## src/rtl/mem_arbiter_pkg.sv

```systemverilog
// Shared CPU definitions for the memory arbiter.
// Word width, arbiter states and latency helpers.
package mem_arbiter_pkg;

    localparam int WORD_W = 16;
    localparam int LAT_W  = 3;

    typedef logic [WORD_W-1:0] word_t;

    typedef enum logic [1:0] {
        IDLE,
        IF_WAIT,
        D_WAIT
    } arb_state_t;

    // Counter preset: writes finish next cycle, reads after lat cycles.
    function automatic logic [LAT_W-1:0] lat_preset(
        input logic we,
        input int   lat
    );
        if (we) begin
            return '0;
        end
        return LAT_W'(lat - 1);
    endfunction

endpackage

```

## src/rtl/mem_arbiter_lat_cnt.sv

```systemverilog
// Access latency down-counter for the memory arbiter.
// expire is high whenever the count has reached zero.
module arb_lat_cnt
    import mem_arbiter_pkg::*;
(
    input  logic             clk,
    input  logic             rst,
    input  logic             load,
    input  logic [LAT_W-1:0] load_val,
    input  logic             tick,
    output logic             expire
);

    logic [LAT_W-1:0] cnt_q;
    logic [LAT_W-1:0] cnt_d;

    // Load on grant, otherwise count down to zero while ticking
    always_comb begin
        cnt_d = cnt_q;
        if (load) begin
            cnt_d = load_val;
        end else if (tick && (cnt_q != '0)) begin
            cnt_d = cnt_q - LAT_W'(1);
        end
    end

    // Counter register
    always_ff @(posedge clk) begin
        if (rst) begin
            cnt_q <= '0;
        end else begin
            cnt_q <= cnt_d;
        end
    end

    assign expire = (cnt_q == '0);

endmodule

```

## src/rtl/mem_arbiter.sv

```systemverilog
// Fetch/data arbiter for a single-port unified memory.
// Define MEMARB_PERF_EN to add the wait-cycle counters.
module mem_arbiter
    import mem_arbiter_pkg::*;
#(
    parameter int MEM_LAT = 2
) (
    input  logic              clk,
    input  logic              rst,
    input  logic              hlt,
    input  logic              if_valid,
    input  logic [WORD_W-1:0] if_addr,
    output logic              if_ready,
    output logic              if_done,
    output logic [WORD_W-1:0] if_rdata,
    input  logic              d_valid,
    input  logic              d_we,
    input  logic [WORD_W-1:0] d_addr,
    input  logic [WORD_W-1:0] d_wdata,
    output logic              d_ready,
    output logic              d_done,
    output logic [WORD_W-1:0] d_rdata,
    output logic              mem_en,
    output logic              mem_we,
    output logic [WORD_W-1:0] mem_addr,
    output logic [WORD_W-1:0] mem_wdata,
    input  logic [WORD_W-1:0] mem_rdata,
    output logic              stall
`ifdef MEMARB_PERF_EN
    ,
    output logic [WORD_W-1:0] if_wait_cnt,
    output logic [WORD_W-1:0] d_wait_cnt
`endif
);

    arb_state_t       state_q;
    arb_state_t       state_d;
    logic             last_d_q;
    logic             last_d_d;
    logic             we_q;
    logic             we_d;
    logic             idle;
    logic             if_elig;
    logic             d_gnt;
    logic             if_gnt;
    logic             expire;
    logic             done_ok;
    logic             lat_load;
    logic [LAT_W-1:0] lat_val;

    assign idle     = (state_q == IDLE);
    assign if_elig  = if_valid & ~hlt;
    // Data wins unless it also won last time and a fetch is waiting.
    assign d_gnt    = idle & ~rst & d_valid
                    & ~(last_d_q & if_elig);
    assign if_gnt   = idle & ~rst & if_elig & ~d_gnt;
    assign done_ok  = ~idle & expire & ~rst;
    assign lat_load = d_gnt | if_gnt;
    assign lat_val  = lat_preset(d_gnt & d_we, MEM_LAT);

    arb_lat_cnt u_lat (
        .clk      (clk),
        .rst      (rst),
        .load     (lat_load),
        .load_val (lat_val),
        .tick     (~idle),
        .expire   (expire)
    );

    // Next state, grant-cycle memory drive and completion outputs
    always_comb begin
        state_d   = state_q;
        last_d_d  = last_d_q;
        we_d      = we_q;
        if_ready  = if_gnt;
        d_ready   = d_gnt;
        mem_en    = lat_load;
        mem_we    = d_gnt & d_we;
        mem_addr  = '0;
        mem_wdata = '0;
        if_done   = 1'b0;
        d_done    = 1'b0;
        if_rdata  = '0;
        d_rdata   = '0;
        unique case (state_q)
            IDLE: begin
                if (d_gnt) begin
                    state_d   = D_WAIT;
                    last_d_d  = 1'b1;
                    we_d      = d_we;
                    mem_addr  = d_addr;
                    mem_wdata = d_we ? d_wdata : '0;
                end else if (if_gnt) begin
                    state_d  = IF_WAIT;
                    last_d_d = 1'b0;
                    we_d     = 1'b0;
                    mem_addr = if_addr;
                end
            end
            IF_WAIT: begin
                if_done  = done_ok;
                if_rdata = done_ok ? mem_rdata : '0;
                if (expire) begin
                    state_d = IDLE;
                end
            end
            D_WAIT: begin
                d_done  = done_ok;
                d_rdata = (done_ok & ~we_q) ? mem_rdata : '0;
                if (expire) begin
                    state_d = IDLE;
                end
            end
            default: begin
                state_d = IDLE;
            end
        endcase
    end

    // State, priority history and access-type registers
    always_ff @(posedge clk) begin
        if (rst) begin
            state_q  <= IDLE;
            last_d_q <= 1'b0;
            we_q     <= 1'b0;
        end else begin
            state_q  <= state_d;
            last_d_q <= last_d_d;
            we_q     <= we_d;
        end
    end

    assign stall = (d_valid & ~d_ready)
                 | ((state_q == D_WAIT) & ~d_done);

`ifdef MEMARB_PERF_EN
    logic [WORD_W-1:0] if_wait_q;
    logic [WORD_W-1:0] if_wait_d;
    logic [WORD_W-1:0] d_wait_q;
    logic [WORD_W-1:0] d_wait_d;

    // Saturating increments for requests left waiting this cycle
    always_comb begin
        if_wait_d = if_wait_q;
        d_wait_d  = d_wait_q;
        if (if_valid & ~if_ready & ~(&if_wait_q)) begin
            if_wait_d = if_wait_q + WORD_W'(1);
        end
        if (d_valid & ~d_ready & ~(&d_wait_q)) begin
            d_wait_d = d_wait_q + WORD_W'(1);
        end
    end

    // Wait-cycle counter registers
    always_ff @(posedge clk) begin
        if (rst) begin
            if_wait_q <= '0;
            d_wait_q  <= '0;
        end else begin
            if_wait_q <= if_wait_d;
            d_wait_q  <= d_wait_d;
        end
    end

    assign if_wait_cnt = if_wait_q;
    assign d_wait_cnt  = d_wait_q;
`endif

endmodule

```

## config.mk

```make
export PLATFORM = ihp-sg13g2
export DESIGN_NAME = mem_arbiter
export DESIGN_NICKNAME = d
export VERILOG_FILES = /design/src/rtl/mem_arbiter_pkg.sv /design/src/rtl/mem_arbiter_lat_cnt.sv /design/src/rtl/mem_arbiter.sv
export SDC_FILE = /design/constraint.sdc
export NUM_CORES = 1
export LEC_CHECK = 0
export BUFFER_PORTS_ARGS = -buffer_cell sg13g2_buf_2
export CAP_MARGIN = 25
export CORE_MARGIN = 30
export CORE_UTILIZATION = 34
export DETAILED_ROUTE_END_ITERATION = 10
export HOLD_SLACK_MARGIN = 0.12
export PLACE_DENSITY = 0.81
export SLEW_MARGIN = 25
export SYNTH_ARGS = -nofsm -noshare
export SYNTH_HDL_FRONTEND = slang
export SYNTH_SLANG_ARGS = --single-unit
export TNS_END_PERCENT = 100
```

## constraint.sdc

```tcl
create_clock -name clk -period 1.5 [get_ports clk]
set_input_delay 0.3 -clock clk [delete_from_list [all_inputs] [get_ports clk]]
set_output_delay 0.3 -clock clk [all_outputs]
set_load 0.01 [all_outputs]
```

## ihp-sg13g2_excerpts/config.mk

```make
# Excerpt of ihp-sg13g2/config.mk
# The design's config.mk overrides what is set with ?=.
export DONT_USE_CELLS += \
sg13g2_lgcp_1 \
sg13g2_sighold \
sg13g2_slgcp_1 \
sg13g2_dfrbp_2
export IO_PLACER_V ?= Metal2
export IO_PLACER_H ?= Metal3
export CORE_MARGIN ?= 17.5
export PLACE_DENSITY ?= 0.65
export MIN_ROUTING_LAYER    ?= Metal2
export MAX_ROUTING_LAYER    ?= Metal5
```

## ihp-sg13g2_excerpts/tech.lef

```lef
# Excerpt of ihp-sg13g2/lef/sg13g2_tech.lef
LAYER Metal2
  TYPE ROUTING ;
  DIRECTION VERTICAL ;
  PITCH 0.48 ;
  WIDTH 0.20 ;
END Metal2
LAYER Metal3
  TYPE ROUTING ;
  DIRECTION HORIZONTAL ;
  PITCH 0.42 ;
  WIDTH 0.20 ;
END Metal3
LAYER Metal4
  TYPE ROUTING ;
  DIRECTION VERTICAL ;
  PITCH 0.48 ;
  WIDTH 0.20 ;
END Metal4
LAYER Metal5
  TYPE ROUTING ;
  DIRECTION HORIZONTAL ;
  PITCH 0.42 ;
  WIDTH 0.20 ;
END Metal5
# Excerpt of ihp-sg13g2/lef/sg13g2_stdcell.lef
SITE CoreSite
  CLASS CORE ;
  SIZE 0.48 BY 3.78 ;
END CoreSite
```

## ihp-sg13g2_excerpts/setRC.tcl

```tcl
# Excerpt of ihp-sg13g2/setRC.tcl
# Resistance in kohm and capacitance in pF, per um of wire. Final timing uses extracted values instead.
set_layer_rc -layer Metal2 -resistance 2.53519E-03 -capacitance 1.69121E-04
set_layer_rc -layer Metal3 -resistance 1.54329E-03 -capacitance 1.82832E-04
set_layer_rc -layer Metal4 -resistance 6.31424E-04 -capacitance 1.66454E-04
set_layer_rc -layer Metal5 -resistance 6.84051E-04 -capacitance 8.57431E-05
set_wire_rc -signal -resistance 2.07259E-03 -capacitance 1.73072E-04
set_wire_rc -clock -resistance 2.48603E-03 -capacitance 1.44812E-04
```

## ihp-sg13g2_excerpts/cells.lib

```liberty
/* An excerpt, not the whole library; the values are those that the flow read. Cells: for some kinds
   of gate, the type with the most total area after synthesis (run 1). Some cells of the worst setup
   path after synthesis (run 1) are included. Some of that path's arcs have their delay table, in
   full. Further tables are examples, with their first few index points only. Everything else is
   left out. */
/* ihp-sg13g2/lib/sg13g2_stdcell_typ_1p20V_25C.lib */
library (sg13g2_stdcell_typ_1p20V_25C) {
  delay_model : table_lookup;
  capacitive_load_unit (1,pf);
  leakage_power_unit : "1pW";
  time_unit : "1ns";
  voltage_unit : "1V";
  nom_temperature : 25;
  nom_voltage : 1.2;
  operating_conditions (sg13g2_stdcell_typ_1p20V_25C) {
    process : 1;
    temperature : 25;
    voltage : 1.2;
  }
  power_lut_template (POWER_7x7ds1) {
    variable_1 : input_transition_time;
    variable_2 : total_output_net_capacitance;
  }
  lu_table_template (TIMING_DELAY_7x7ds1) {
    variable_1 : input_net_transition;
    variable_2 : total_output_net_capacitance;
  }
  power_lut_template (passive_POWER_7x1ds1) {
    variable_1 : input_transition_time;
  }
  cell (sg13g2_and2_1) {
    area : 9.072;
    cell_leakage_power : 137.61;
    pin (X) {
      direction : "output";
      function : "(A*B)";
      internal_power () {
        related_pin : "B";
        rise_power (POWER_7x7ds1) {
          index_1 ("0.0186, 0.0966, 0.174");
          index_2 ("0.001, 0.0234, 0.039");
          values ( \
            "0.00794628, 0.00835555, 0.00835794", \
            "0.00769558, 0.00806195, 0.00815991", \
            "0.00764991, 0.00795531, 0.00799066" \
          );
        }
      }
    }
    pin (A) {
      direction : "input";
      capacitance : 0.00254256;
    }
    pin (B) {
      direction : "input";
      capacitance : 0.00253612;
    }
  }
  cell (sg13g2_dfrbpq_1) {
    area : 48.9888;
    cell_leakage_power : 510.516;
    pin (Q) {
      direction : "output";
      function : "IQ";
    }
    pin (CLK) {
      direction : "input";
      capacitance : 0.00276968;
      internal_power () {
        rise_power (passive_POWER_7x1ds1) {
          index_1 ("0.0186, 0.0966");
          values ( \
            "0.0110468, 0.0106605" \
          );
        }
      }
    }
    pin (D) {
      direction : "input";
      capacitance : 0.00141962;
    }
    pin (RESET_B) {
      direction : "input";
      capacitance : 0.00508666;
    }
    ff (IQ,IQN) {
      clear : "RESET_B'";
      clocked_on : "CLK";
      next_state : "D";
    }
  }
  cell (sg13g2_inv_1) {
    area : 5.4432;
    cell_leakage_power : 63.0032;
    pin (Y) {
      direction : "output";
      function : "!(A)";
    }
    pin (A) {
      direction : "input";
      capacitance : 0.00286745;
    }
  }
  cell (sg13g2_inv_2) {
    area : 7.2576;
    pin (Y) {
      direction : "output";
      function : "!(A)";
      timing () {
        related_pin : "A";
        timing_sense : negative_unate;
        timing_type : combinational;
        cell_rise (TIMING_DELAY_7x7ds1) {
          index_1 ("0.0186, 0.0966, 0.174, 0.3294, 0.6408, 1.263, 2.5074");
          index_2 ("0.001, 0.0468, 0.078, 0.1296, 0.216, 0.36, 0.6");
          values ( \
            "0.0178818, 0.0843021, 0.127549, 0.198992, 0.318416, 0.517816, 0.849262", \
            "0.0336635, 0.126716, 0.171697, 0.243441, 0.362913, 0.562381, 0.893961", \
            "0.0413265, 0.160105, 0.210484, 0.285225, 0.40538, 0.604393, 0.936297", \
            "0.0504743, 0.212087, 0.275556, 0.362528, 0.490817, 0.692684, 1.02415", \
            "0.0607632, 0.287058, 0.372857, 0.486796, 0.641531, 0.862875, 1.20346", \
            "0.0707555, 0.383972, 0.507, 0.661913, 0.86813, 1.14253, 1.5285", \
            "0.0768273, 0.504002, 0.678295, 0.903117, 1.18919, 1.56176, 2.05379" \
          );
        }
      }
    }
    pin (A) {
      direction : "input";
      capacitance : 0.00567488;
    }
  }
  cell (sg13g2_nand2_1) {
    area : 7.2576;
    cell_leakage_power : 81.2456;
    pin (Y) {
      direction : "output";
      function : "!(A*B)";
    }
    pin (A) {
      direction : "input";
      capacitance : 0.00288593;
    }
    pin (B) {
      direction : "input";
      capacitance : 0.00297812;
    }
  }
  cell (sg13g2_nand4_1) {
    area : 10.8864;
    pin (Y) {
      direction : "output";
      function : "!(A*B*C*D)";
      timing () {
        related_pin : "D";
        timing_sense : negative_unate;
        timing_type : combinational;
        cell_fall (TIMING_DELAY_7x7ds1) {
          index_1 ("0.0186, 0.0966, 0.174, 0.3294, 0.6408, 1.263, 2.5074");
          index_2 ("0.001, 0.0234, 0.039, 0.0648, 0.108, 0.18, 0.3");
          values ( \
            "0.0829563, 0.26089, 0.383439, 0.585524, 0.924268, 1.4886, 2.429", \
            "0.108794, 0.289985, 0.412895, 0.615797, 0.954387, 1.51909, 2.45905", \
            "0.1265, 0.313436, 0.436884, 0.639755, 0.978807, 1.54337, 2.48389", \
            "0.15249, 0.354015, 0.480567, 0.684932, 1.02435, 1.58912, 2.53059", \
            "0.187634, 0.422377, 0.557601, 0.77073, 1.11463, 1.68012, 2.62139", \
            "0.228723, 0.531543, 0.685669, 0.918641, 1.28188, 1.86062, 2.80524", \
            "0.284925, 0.693449, 0.885356, 1.15815, 1.56272, 2.18255, 3.1595" \
          );
        }
      }
    }
    pin (A) {
      direction : "input";
      capacitance : 0.00287103;
    }
    pin (B) {
      direction : "input";
      capacitance : 0.00301034;
    }
    pin (C) {
      direction : "input";
      capacitance : 0.00302907;
    }
    pin (D) {
      direction : "input";
      capacitance : 0.00299934;
    }
  }
  cell (sg13g2_o21ai_1) {
    area : 9.072;
    cell_leakage_power : 126.64;
    pin (Y) {
      direction : "output";
      function : "!((A1+A2)*B1)";
    }
    pin (A1) {
      direction : "input";
      capacitance : 0.00337155;
    }
    pin (A2) {
      direction : "input";
      capacitance : 0.0033406;
    }
    pin (B1) {
      direction : "input";
      capacitance : 0.00320963;
    }
  }
}
```

Cells and area after synthesis (run 1), for the excerpt's cell types
{"cell_type": "and2_1", "n": 48, "total_area_um2": 435.5}
{"cell_type": "dfrbpq_1", "n": 7, "total_area_um2": 342.9}
{"cell_type": "o21ai_1", "n": 20, "total_area_um2": 181.4}
{"cell_type": "nand2_1", "n": 19, "total_area_um2": 137.9}
{"cell_type": "inv_1", "n": 22, "total_area_um2": 119.8}
{"cell_type": "nand4_1", "n": 1, "total_area_um2": 10.9}
{"cell_type": "inv_2", "n": 1, "total_area_um2": 7.3}
{"cell_type": "other types (18)", "n": 41, "total_area_um2": 446.3}
{"cell_type": "all cells", "n": 159, "total_area_um2": 1681.9}

Worst setup path after synthesis (run 1), arc by arc
Ideal clock, no wire load.
{"block": "synth_launch", "path_type": "input port to output port", "port_arrival_ns": 0.3000}
{"cell_type": "buf_4", "pins": "A -> X", "edges": "fall -> fall", "input_transition_ns": 0.0000, "output_load_pF": 0.0307, "arc_delay_ns": 0.0740}
{"cell_type": "nor3_2", "pins": "C -> Y", "edges": "fall -> rise", "input_transition_ns": 0.0374, "output_load_pF": 0.0121, "arc_delay_ns": 0.1025}
{"cell_type": "nand4_1", "pins": "D -> Y", "edges": "rise -> fall", "input_transition_ns": 0.1168, "output_load_pF": 0.0118, "arc_delay_ns": 0.2016}
{"cell_type": "inv_2", "pins": "A -> Y", "edges": "fall -> rise", "input_transition_ns": 0.1664, "output_load_pF": 0.0268, "arc_delay_ns": 0.1062}
{"cell_type": "buf_8", "pins": "A -> X", "edges": "rise -> rise", "input_transition_ns": 0.0860, "output_load_pF": 0.0333, "arc_delay_ns": 0.1013}
{"cell_type": "and2_1", "pins": "B -> X", "edges": "rise -> rise", "input_transition_ns": 0.0329, "output_load_pF": 0.0100, "arc_delay_ns": 0.1042}
{"block": "synth_path_end", "t_arrival_ns": 0.9898, "required_time_ns": 1.2000, "path_slack_ns": 0.2102}

==> impl_metrics.json, run 1 <==
{
  "outcome": "finished clean",
  "clk_pin_slew_ns": 0.03,
  "relSlewSlack_pct": 90.7,
  "cp_common_cell": "buf_2",
  "start_util_pct": 35.3,
  "clock_path_buffers": 2,
  "antenna_found_initial": 0,
  "arrival_ns": 1.14,
  "switching_power_w": 0.000167,
  "fill_cells": 291,
  "critPathMaxStageDelay_ns": 0.20,
  "netlist_area_um2": 1680,
  "cp.depth": 6,
  "grt_max_degree": 9,
  "grt_usage_pct": 6.44,
  "rsz0062_at_grt": "true",
  "final_cells": 324,
  "grt_pass1_vias": 1422,
  "critical_path_buf_inv_count": 2,
  "synth.top_cells.by_area": "and2_1 26%, dfrbpq_1 20%, o21ai_1 11%",
  "dr.pass1.iters": 4,
  "nWellTaps": 0,
  "place_area_um2": 3000,
  "grt_pass1_wl_um": 11700,
  "fin_crit_sh_pct": 96.0,
  "final_area_um2": 3140,
  "ys_warn_count": 1,
  "crit_chain": "nor3_2, nand2_2, nor4_2, buf_2, and2_1, buf_2",
  "port_buffers": 140,
  "required_ns": 1.20,
  "vias_per_cell": 4.41,
  "fin_crit_ns": 1.44,
  "dieWidth_um": 130,
  "maxCapViolCount": 0,
  "synth_top_area_cell": "and2_1",
  "syn_avg_cell_area_um2": 10.6,
  "ys_seq_area_share_pct": 20.4,
  "fmax_mhz": 695,
  "critPathTopFamily": "simple AND/OR/NAND/NOR gates",
  "setup_violations": 0,
  "crit_fanout": 8,
  "drive_above_1_share_pct": 49.4,
  "p_int_w": 0.000463,
  "synth_cells": 159,
  "io_pins": 141,
  "drv_fanout": 0,
  "area_delta_synth_final_pct": 86.7,
  "hold_class": "reg -> reg",
  "cp-end-kind": "output port",
  "design.core.area_um2": 4770,
  "nNetsFinal": 395,
  "hold_viol": 0,
  "leakage_nw": 120,
  "clock_skew_ns": 0.00303,
  "synth.distinct_cells": 25,
  "start_kind": "flop",
  "dp.cells": 310,
  "irDropWorstVdd_uv": 2620,
  "die-area_um2": 17000,
  "die_h_um": 130,
  "yosysMostFrequentCell": "and2_1",
  "synth_top_area_share_pct": 25.9,
  "cts_tree": "built",
  "cts_buffers": 3,
  "post-route-drc-count": 0,
  "worstHoldPathCells": 2,
  "worst_pin_slew_ns": 0.234,
  "finish.utilization_pct": 65.9,
  "power_density_nw_per_um2": 201,
  "gp_congestion": 0.633,
  "drv_slew": 0,
  "antenna_cells": 0,
  "critPathKind": "reg -> out",
  "cts_sinks": 7,
  "power_frac_comb_pct": 36.7,
  "pwr-share-clk_pct": 19.7,
  "routedWlPerCell_um": 27.0,
  "synthFlopType": "dfrbpq_1",
  "grt.overflow.total": 0,
  "routed_wl_um": 8750,
  "hpwl_um": 7930,
  "dr_total_vias": 1430,
  "slowest_stage": "dfrbpq_2",
  "drt_iter0_markers": 33,
  "reg2reg_depth": 4,
  "num_rows": 18,
  "cts_root_buf": "buf_4",
  "ys_ff_latch": 7,
  "netSwitchingFraction_pct": 26.5,
  "drtAntennaViolNets": 0,
  "clk_latency_ns": 0.17,
  "pwr-share-seq_pct": 43.6,
  "synthTopCellsByCount": "48 x and2_1, 22 x inv_1, 20 x o21ai_1",
  "fin_setup_tns_ns": 0,
  "h-tree-depth": 1
}
-- final timing paths --
check / endpoint / from / slack (ns)
setup / recovery: d_rdata[8] / u_lat.cnt_q[2]$_SDFFE_PP0P_ / 0.06
hold / removal: u_lat.cnt_q[2]$_SDFFE_PP0P_ / u_lat.cnt_q[2]$_SDFFE_PP0P_ / 0.30
setup reg to reg: state_q[0]$_SDFFE_PP0P_ / state_q[0]$_SDFFE_PP0P_ / 0.59
hold reg to reg: u_lat.cnt_q[2]$_SDFFE_PP0P_ / u_lat.cnt_q[2]$_SDFFE_PP0P_ / 0.30
-- state kept, by name, summed over array words and instances, names as in the netlist --
register / flops
u_lat.cnt_q: 3
we_q: 1
state_q: 2
last_d_q: 1
-- power groups by stage --
stage	logic (W)	registers [W]	clock network (W)
final	0.000231	0.000274	0.000124
after global routing	0.000252	0.000275	0.000132
after CTS	0.000222	0.000273	0.000126
after detailed placement	0.000220	0.000276	0
after global placement	0.000215	0.000275	0
after floorplan	0.0000979	0.000274	0
-- timing repair --
action | 4_1_cts | 5_1_grt
resized for setup | 2 | 9
pin swaps | 1 | 9
hold buffers | 0 | 0
setup buffers | 1 | 9
setup endpoints to repair | 14 | 43
-- layout by cell type, fill, tap and decap left out, drive strengths merged --
| cell type | n |
|---|---|
| a21o | 1 |
| nor3 | 7 |
| dfrbpq | 7 |
| and3 | 4 |
| nor2b | 1 |
| tiehi | 7 |
| nand3 | 2 |
| or2 | 1 |
| nand2b | 2 |
| nand4 | 1 |
| nor2 | 4 |
| a21oi | 6 |
| buf | 167 |
| and2 | 48 |
| nand2 | 20 |
| nand3b | 1 |
| inv | 24 |
| o21ai | 20 |
| nor4 | 1 |
-- layer usage --
layer,wire length (um),GRT usage (%)
Metal3,4130,11.0
Metal4,15,0
Metal5,0,0
Metal2,4610,15.3
-- per-stage QoR --
step,hold slack [ns],total power [W],setup WS (ns)
2_1_floorplan,0.275,0.000372,0.210
3_3_place_gp,0.296,0.000490,0.0755
3_5_place_dp,0.304,0.000496,0.0335
4_1_cts,0.313,0.000621,0.00164
5_1_grt,0.310,0.000659,-0.0220
6_report,0.296,0.000630,0.0603
-- cell families (layout without fill, tap and decap cells) --
| kind of cell | Yosys count | after routing | synth area share (%) |
|---|---|---|---|
| other | 1 | 7 | 0.431 |
| buffers and inverters | 32 | 191 | 14.3 |
| and+or+nand+nor | 92 | 92 | 50.1 |
| AOI/OAI and AO/OA | 27 | 27 | 14.8 |
| DFF | 7 | 7 | 20.4 |
-- layout make-up --
type	instances	area [um^2]	area share (%)
clock inverters	1	5.44	0.173
flip-flops and latches	7	350	11.1
inverters	23	127	4.04
clock buffers	3	43.5	1.39
multi-input cells	119	1090	34.7
repair buffers	164	1470	46.9
tie cells	7	50.8	1.62
-- worst min-delay path, delay by kind of cell, from the launching register on --
family / cells / cell delay, ns
DFF: 1 / 0.20
buffers and inverters: 1 / 0.03
and+or+nand+nor: 1 / 0.03
Note: power is estimated with default switching activity, not from simulation.
==> inputs of run 2 (changes only) <==
- CELL_PAD_IN_SITES_DETAIL_PLACEMENT: unset -> 0
- CELL_PAD_IN_SITES_GLOBAL_PLACEMENT: unset -> 1
- CORE_UTILIZATION: 34 -> 21
- PLACE_DENSITY: 0.81 -> unset
- PLACE_DENSITY_LB_ADDON: unset -> 0.1
==> run 2 against run 1 <==
  * Critical path depth increased by 2
  * Sequential power about the same
  * Combinational power about the same
  * Power decreased by 1.5%
  * Maximum frequency rose by 1.5%
  * Global-route usage decreased by 1.5 points
  * Clock power about the same
  * Die area up 32%
  * Final area decreased by 1.3%
  * Worst hold slack better by 0.0036 ns
  * Critical path type is now in -> out
  * Largest power group unchanged
==> impl_metrics.json, run 2 (synthesis gave the netlist of run 1 again) <==
{
  "hold_viol": 0,
  "cp-end-kind": "output port",
  "h-tree-depth": 1,
  "fin_crit_sh_pct": 94.6,
  "drt_iter0_markers": 56,
  "grt_pass1_vias": 1443,
  "gp_congestion": 0.590,
  "drive_above_1_share_pct": 49.2,
  "die_h_um": 149,
  "routed_wl_um": 8690,
  "nNetsFinal": 390,
  "clock_skew_ns": 0.00435,
  "grt_max_degree": 9,
  "clock_path_buffers": 2,
  "num_rows": 23,
  "cts_root_buf": "buf_4",
  "outcome": "finished clean",
  "place_ws_ns": 0.0618,
  "layout_common_cells": "148 x buf_2, 48 x and2_1, 23 x inv_1",
  "dr_total_vias": 1399,
  "setup_violations": 0,
  "post-route-drc-count": 0,
  "antenna_found_initial": 0,
  "min_delay_worst_endpoint": "u_lat.cnt_q[2]$_SDFFE_PP0P_",
  "dieWidth_um": 149,
  "reg2reg_depth": 6,
  "grt.overflow.total": 0,
  "start_util_pct": 21.8,
  "finish.utilization_pct": 40.1,
  "irDropWorstVdd_uv": 1790,
  "maxCapViolCount": 0,
  "routedWlPerCell_um": 27.2,
  "drv_slew": 0,
  "crit_fanout": 6,
  "place_area_um2": 3020,
  "die-area_um2": 22300,
  "clk_pin_slew_ns": 0.03,
  "required_ns": 1.20,
  "largest_reg_flops": 3,
  "start_kind": "input pin",
  "fill_cells": 544,
  "cts_tree": "built",
  "critPathKind": "in -> out",
  "drv_fanout": 0,
  "cts_sinks": 7,
  "worst_slack_ns": 0.0817,
  "final_area_um2": 3100,
  "nWellTaps": 0,
  "rsz0062_at_grt": "false",
  "port_buffers": 140,
  "reg_top3": "u_lat.cnt_q x3, state_q x2",
  "drtAntennaViolNets": 0,
  "hold_class": "reg -> reg",
  "crit-reg2reg-launch": "state_q[1]$_SDFFE_PP0P_",
  "clk_latency_ns": 0.16,
  "min-delay-start": "u_lat.cnt_q[2]$_SDFFE_PP0P_",
  "fin_crit_ns": 1.42,
  "leakage_nw": 304,
  "worst_pin_slew_ns": 0.225,
  "area_delta_synth_final_pct": 84.3,
  "fmax_mhz": 705,
  "fin_setup_tns_ns": 0,
  "io_pins": 141,
  "holdBufCountCts": 0,
  "power_density_nw_per_um2": 200,
  "cts_buffers": 3,
  "relSlewSlack_pct": 91.0,
  "vias_per_cell": 4.39,
  "hpwl_um": 8010,
  "grt_usage_pct": 4.97,
  "worstHoldPathCells": 2,
  "design.core.area_um2": 7720,
  "arrival_ns": 1.12,
  "reg2reg_to": "u_lat.cnt_q[0]$_SDFFE_PP0P_",
  "antenna_cells": 0,
  "dr.pass1.iters": 4,
  "reg2reg_setup_slack_ns": 0.55,
  "largest-register": "u_lat.cnt_q",
  "final_common_cell": "buf_2",
  "grt_pass1_wl_um": 11400
}
-- run 2: area by class of cell --
class	instances	area [um^2]	share of cell area [%]
repair buffers	159	1440	46.4
multi-input cells	119	1090	35.2
flip-flops and latches	7	343	11.1
inverters	23	127	4.10
tie cells	7	50.8	1.64
clock buffers	3	43.5	1.41
clock inverters	1	5.44	0.176
-- run 2: layer usage --
metal   routed length [um]  global-route usage, %
Metal2                4950                   12.2
Metal3                3730                   8.11
Metal4                  14                      0
Metal5                   0                      0
-- run 2: repair_timing --
action	4_1_cts	5_1_grt
setup endpoints to repair	0	37
setup buffers	0	2
gates resized for setup	0	6
-- run 2: metrics by stage --
step | std cells | power, W | hold slack [ns]
after floorplan | 165 | 0.000372 | 0.275
after global placement | 313 | 0.000502 | 0.295
after detailed placement | 313 | 0.000501 | 0.292
after CTS | 317 | 0.000625 | 0.303
after global routing | 319 | 0.000654 | 0.320
final | 319 | 0.000621 | 0.300
-- run 2: how the worst max path moves through the flow --
stage	startpoint	endpoint
2_1_floorplan	rst	mem_wdata[10]
3_3_place_gp	rst	mem_wdata[11]
3_5_place_dp	hlt	mem_addr[6]
4_1_cts	last_d_q$_SDFFE_PP0P_	mem_addr[6]
5_1_grt	last_d_q$_SDFFE_PP0P_	mem_wdata[9]
6_report	hlt	mem_wdata[9]
-- run 2: where the power goes --
group / switching [W] / total [W] / internal (W)
combinational: 0.000109 / 0.000228 / 0.000119
clock: 0.0000472 / 0.000122 / 0.0000750
sequential: 0.00000540 / 0.000271 / 0.000265
total: 0.000161 / 0.000621 / 0.000459
-- run 2: critical path: stages --
cell and delay (ns):
buf_2 0.06, nand3b_1 0.08, buf_1 0.10, nand4_1 0.17
inv_2 0.11, buf_2 0.12, and2_1 0.09, buf_2 0.09
==> inputs of run 3 (changes only) <==
- BUFFER_PORTS_ARGS: -buffer_cell sg13g2_buf_2 -> unset
- CORE_UTILIZATION: 21 -> 39
- DONT_BUFFER_PORTS: unset -> 1
==> run 3 against run 2 <==
  * Register-to-register slack got worse by 0.02 ns
  * Die area fell by 29%
  * Via count down 28%
  * Power decreased by 22%
  * First-iteration DRC count shrank 34%
  * Sequential power hardly changed
  * Critical path type is now reg -> out
  * Highest routed layer unchanged
==> impl_metrics.json, run 3 (synthesis gave the netlist of run 1 again) <==
{
  "grt_usage_pct": 6.06,
  "final_cells": 181,
  "worst_pin_slew_ns": 0.256,
  "num_rows": 17,
  "dp.cells": 174,
  "irDropWorstVdd_uv": 1570,
  "vias_per_cell": 5.60,
  "rsz0062_at_grt": "true",
  "drt_iter0_markers": 37,
  "dieWidth_um": 126,
  "dr_total_vias": 1013,
  "reg2reg_setup_slack_ns": 0.53,
  "place_ws_ns": 0.0909,
  "io_pins": 141,
  "grt_pass1_wl_um": 9690,
  "required_ns": 1.20,
  "drtAntennaViolNets": 0,
  "cts_tree": "built",
  "antenna_found_initial": 0,
  "clock_skew_ns": 0.00548,
  "layout_common_cells": "36 x and2_1, 23 x inv_1, 20 x o21ai_1",
  "gp_congestion": 0.667,
  "worst_hold_slack_ns": 0.196,
  "fin_crit_ns": 1.41,
  "cts_buffers": 3,
  "clk_latency_ns": 0.15,
  "maxCapViolCount": 0,
  "drv_slew": 0,
  "clock_path_buffers": 2,
  "grt_pass1_vias": 1059,
  "grt_max_degree": 10,
  "clk_pin_slew_ns": 0.05,
  "critPathKind": "reg -> out",
  "worst_slack_ns": 0.0923,
  "setup_violations": 0,
  "die_h_um": 126,
  "drv_fanout": 0,
  "grt.overflow.total": 0,
  "crit_fanout": 8,
  "hold_viol": 0,
  "antenna_cells": 0,
  "hold_class": "in -> reg",
  "arrival_ns": 1.11,
  "largest_reg_flops": 3,
  "reg_top3": "u_lat.cnt_q x3, state_q x2",
  "dr.pass1.iters": 4,
  "power_density_nw_per_um2": 262,
  "nNetsFinal": 252,
  "drive_above_1_share_pct": 14.9,
  "outcome": "finished clean",
  "cts_root_buf": "buf_2",
  "fmax_mhz": 710,
  "nWellTaps": 0,
  "fin_setup_tns_ns": 0,
  "relSlewSlack_pct": 89.8,
  "final_common_cell": "and2_1",
  "p_total_w": 0.000483,
  "cp-end-kind": "output port",
  "area_delta_synth_final_pct": 9.71,
  "start_kind": "flop",
  "holdBufCountCts": 0,
  "die-area_um2": 15800,
  "routed_wl_um": 7340,
  "hpwl_um": 6880,
  "leakage_nw": 151,
  "port_buffers": 0,
  "fin_crit_sh_pct": 93.8,
  "start_util_pct": 40.1,
  "design.core.area_um2": 4190,
  "cts_sinks": 7,
  "routedWlPerCell_um": 40.5,
  "h-tree-depth": 1,
  "largest-register": "u_lat.cnt_q",
  "post-route-drc-count": 0
}
## run 3: cell types whose count changed in the layout (fill, tap and decap cells not counted)
cell	before	now
and2_1	48	36
buf_2	148	9
buf_1	10	14
and2_2	0	12
buf_4	3	0
## run 3: worst paths after layout
path / from / cells past startpoint / endpoint
max reg2reg: last_d_q$_SDFFE_PP0P_ / 7 / state_q[0]$_SDFFE_PP0P_
min: rst / 1 / u_lat.cnt_q[0]$_SDFFE_PP0P_
min reg2reg: we_q$_SDFFE_PP0P_ / 2 / we_q$_SDFFE_PP0P_
max: last_d_q$_SDFFE_PP0P_ / 6 / mem_addr[13]
## run 3: routing by layer
metal / GRT usage, % / routed length (um) / vias to the layer above
Metal5: 0 / 0 / -
Metal4: 0 / 55 / 0
Metal3: 9.72 / 3220 / 8
Metal2: 15.2 / 4070 / 473
Metal1: - / - / 532
## run 3: worst max-delay path: stages, from the launching register on
cell and delay [ns]:
dfrbpq_1 0.21, nand3b_1 0.12, nand2_1 0.07, nand3_1 0.10, buf_1 0.10, buf_1 0.14
o21ai_1 0.21
## run 3: what timing repair did
item	in CTS	in global routing
setup buffers	0	3
gates resized for setup	0	16
endpoints found under the setup margin	0	36
## run 3: final cells by class
type	instances	area, um^2
Clock inverter	1	5.44
Fill cell	288	2350
Multi-Input combinational cell	119	1110
Inverter	23	127
Timing Repair Buffer	21	180
Sequential cell	7	343
Clock buffer	3	27.2
Tie cell	7	50.8
## run 3: stage by stage
step | area (um^2) | util, %
floorplan | 1730 | -
global placement | 1740 | 41.5
detailed placement | 1760 | 42.0
CTS | 1790 | 42.8
global route | 1850 | 44.0
finish | 1850 | 44.0
## run 3: power breakdown
part / total (W) / internal [W] / switching (W)
Clock: 0.0000850 / 0.0000415 / 0.0000434
Sequential: 0.000270 / 0.000264 / 0.00000524
Combinational: 0.000128 / 0.0000454 / 0.0000827
Total: 0.000483 / 0.000351 / 0.000131
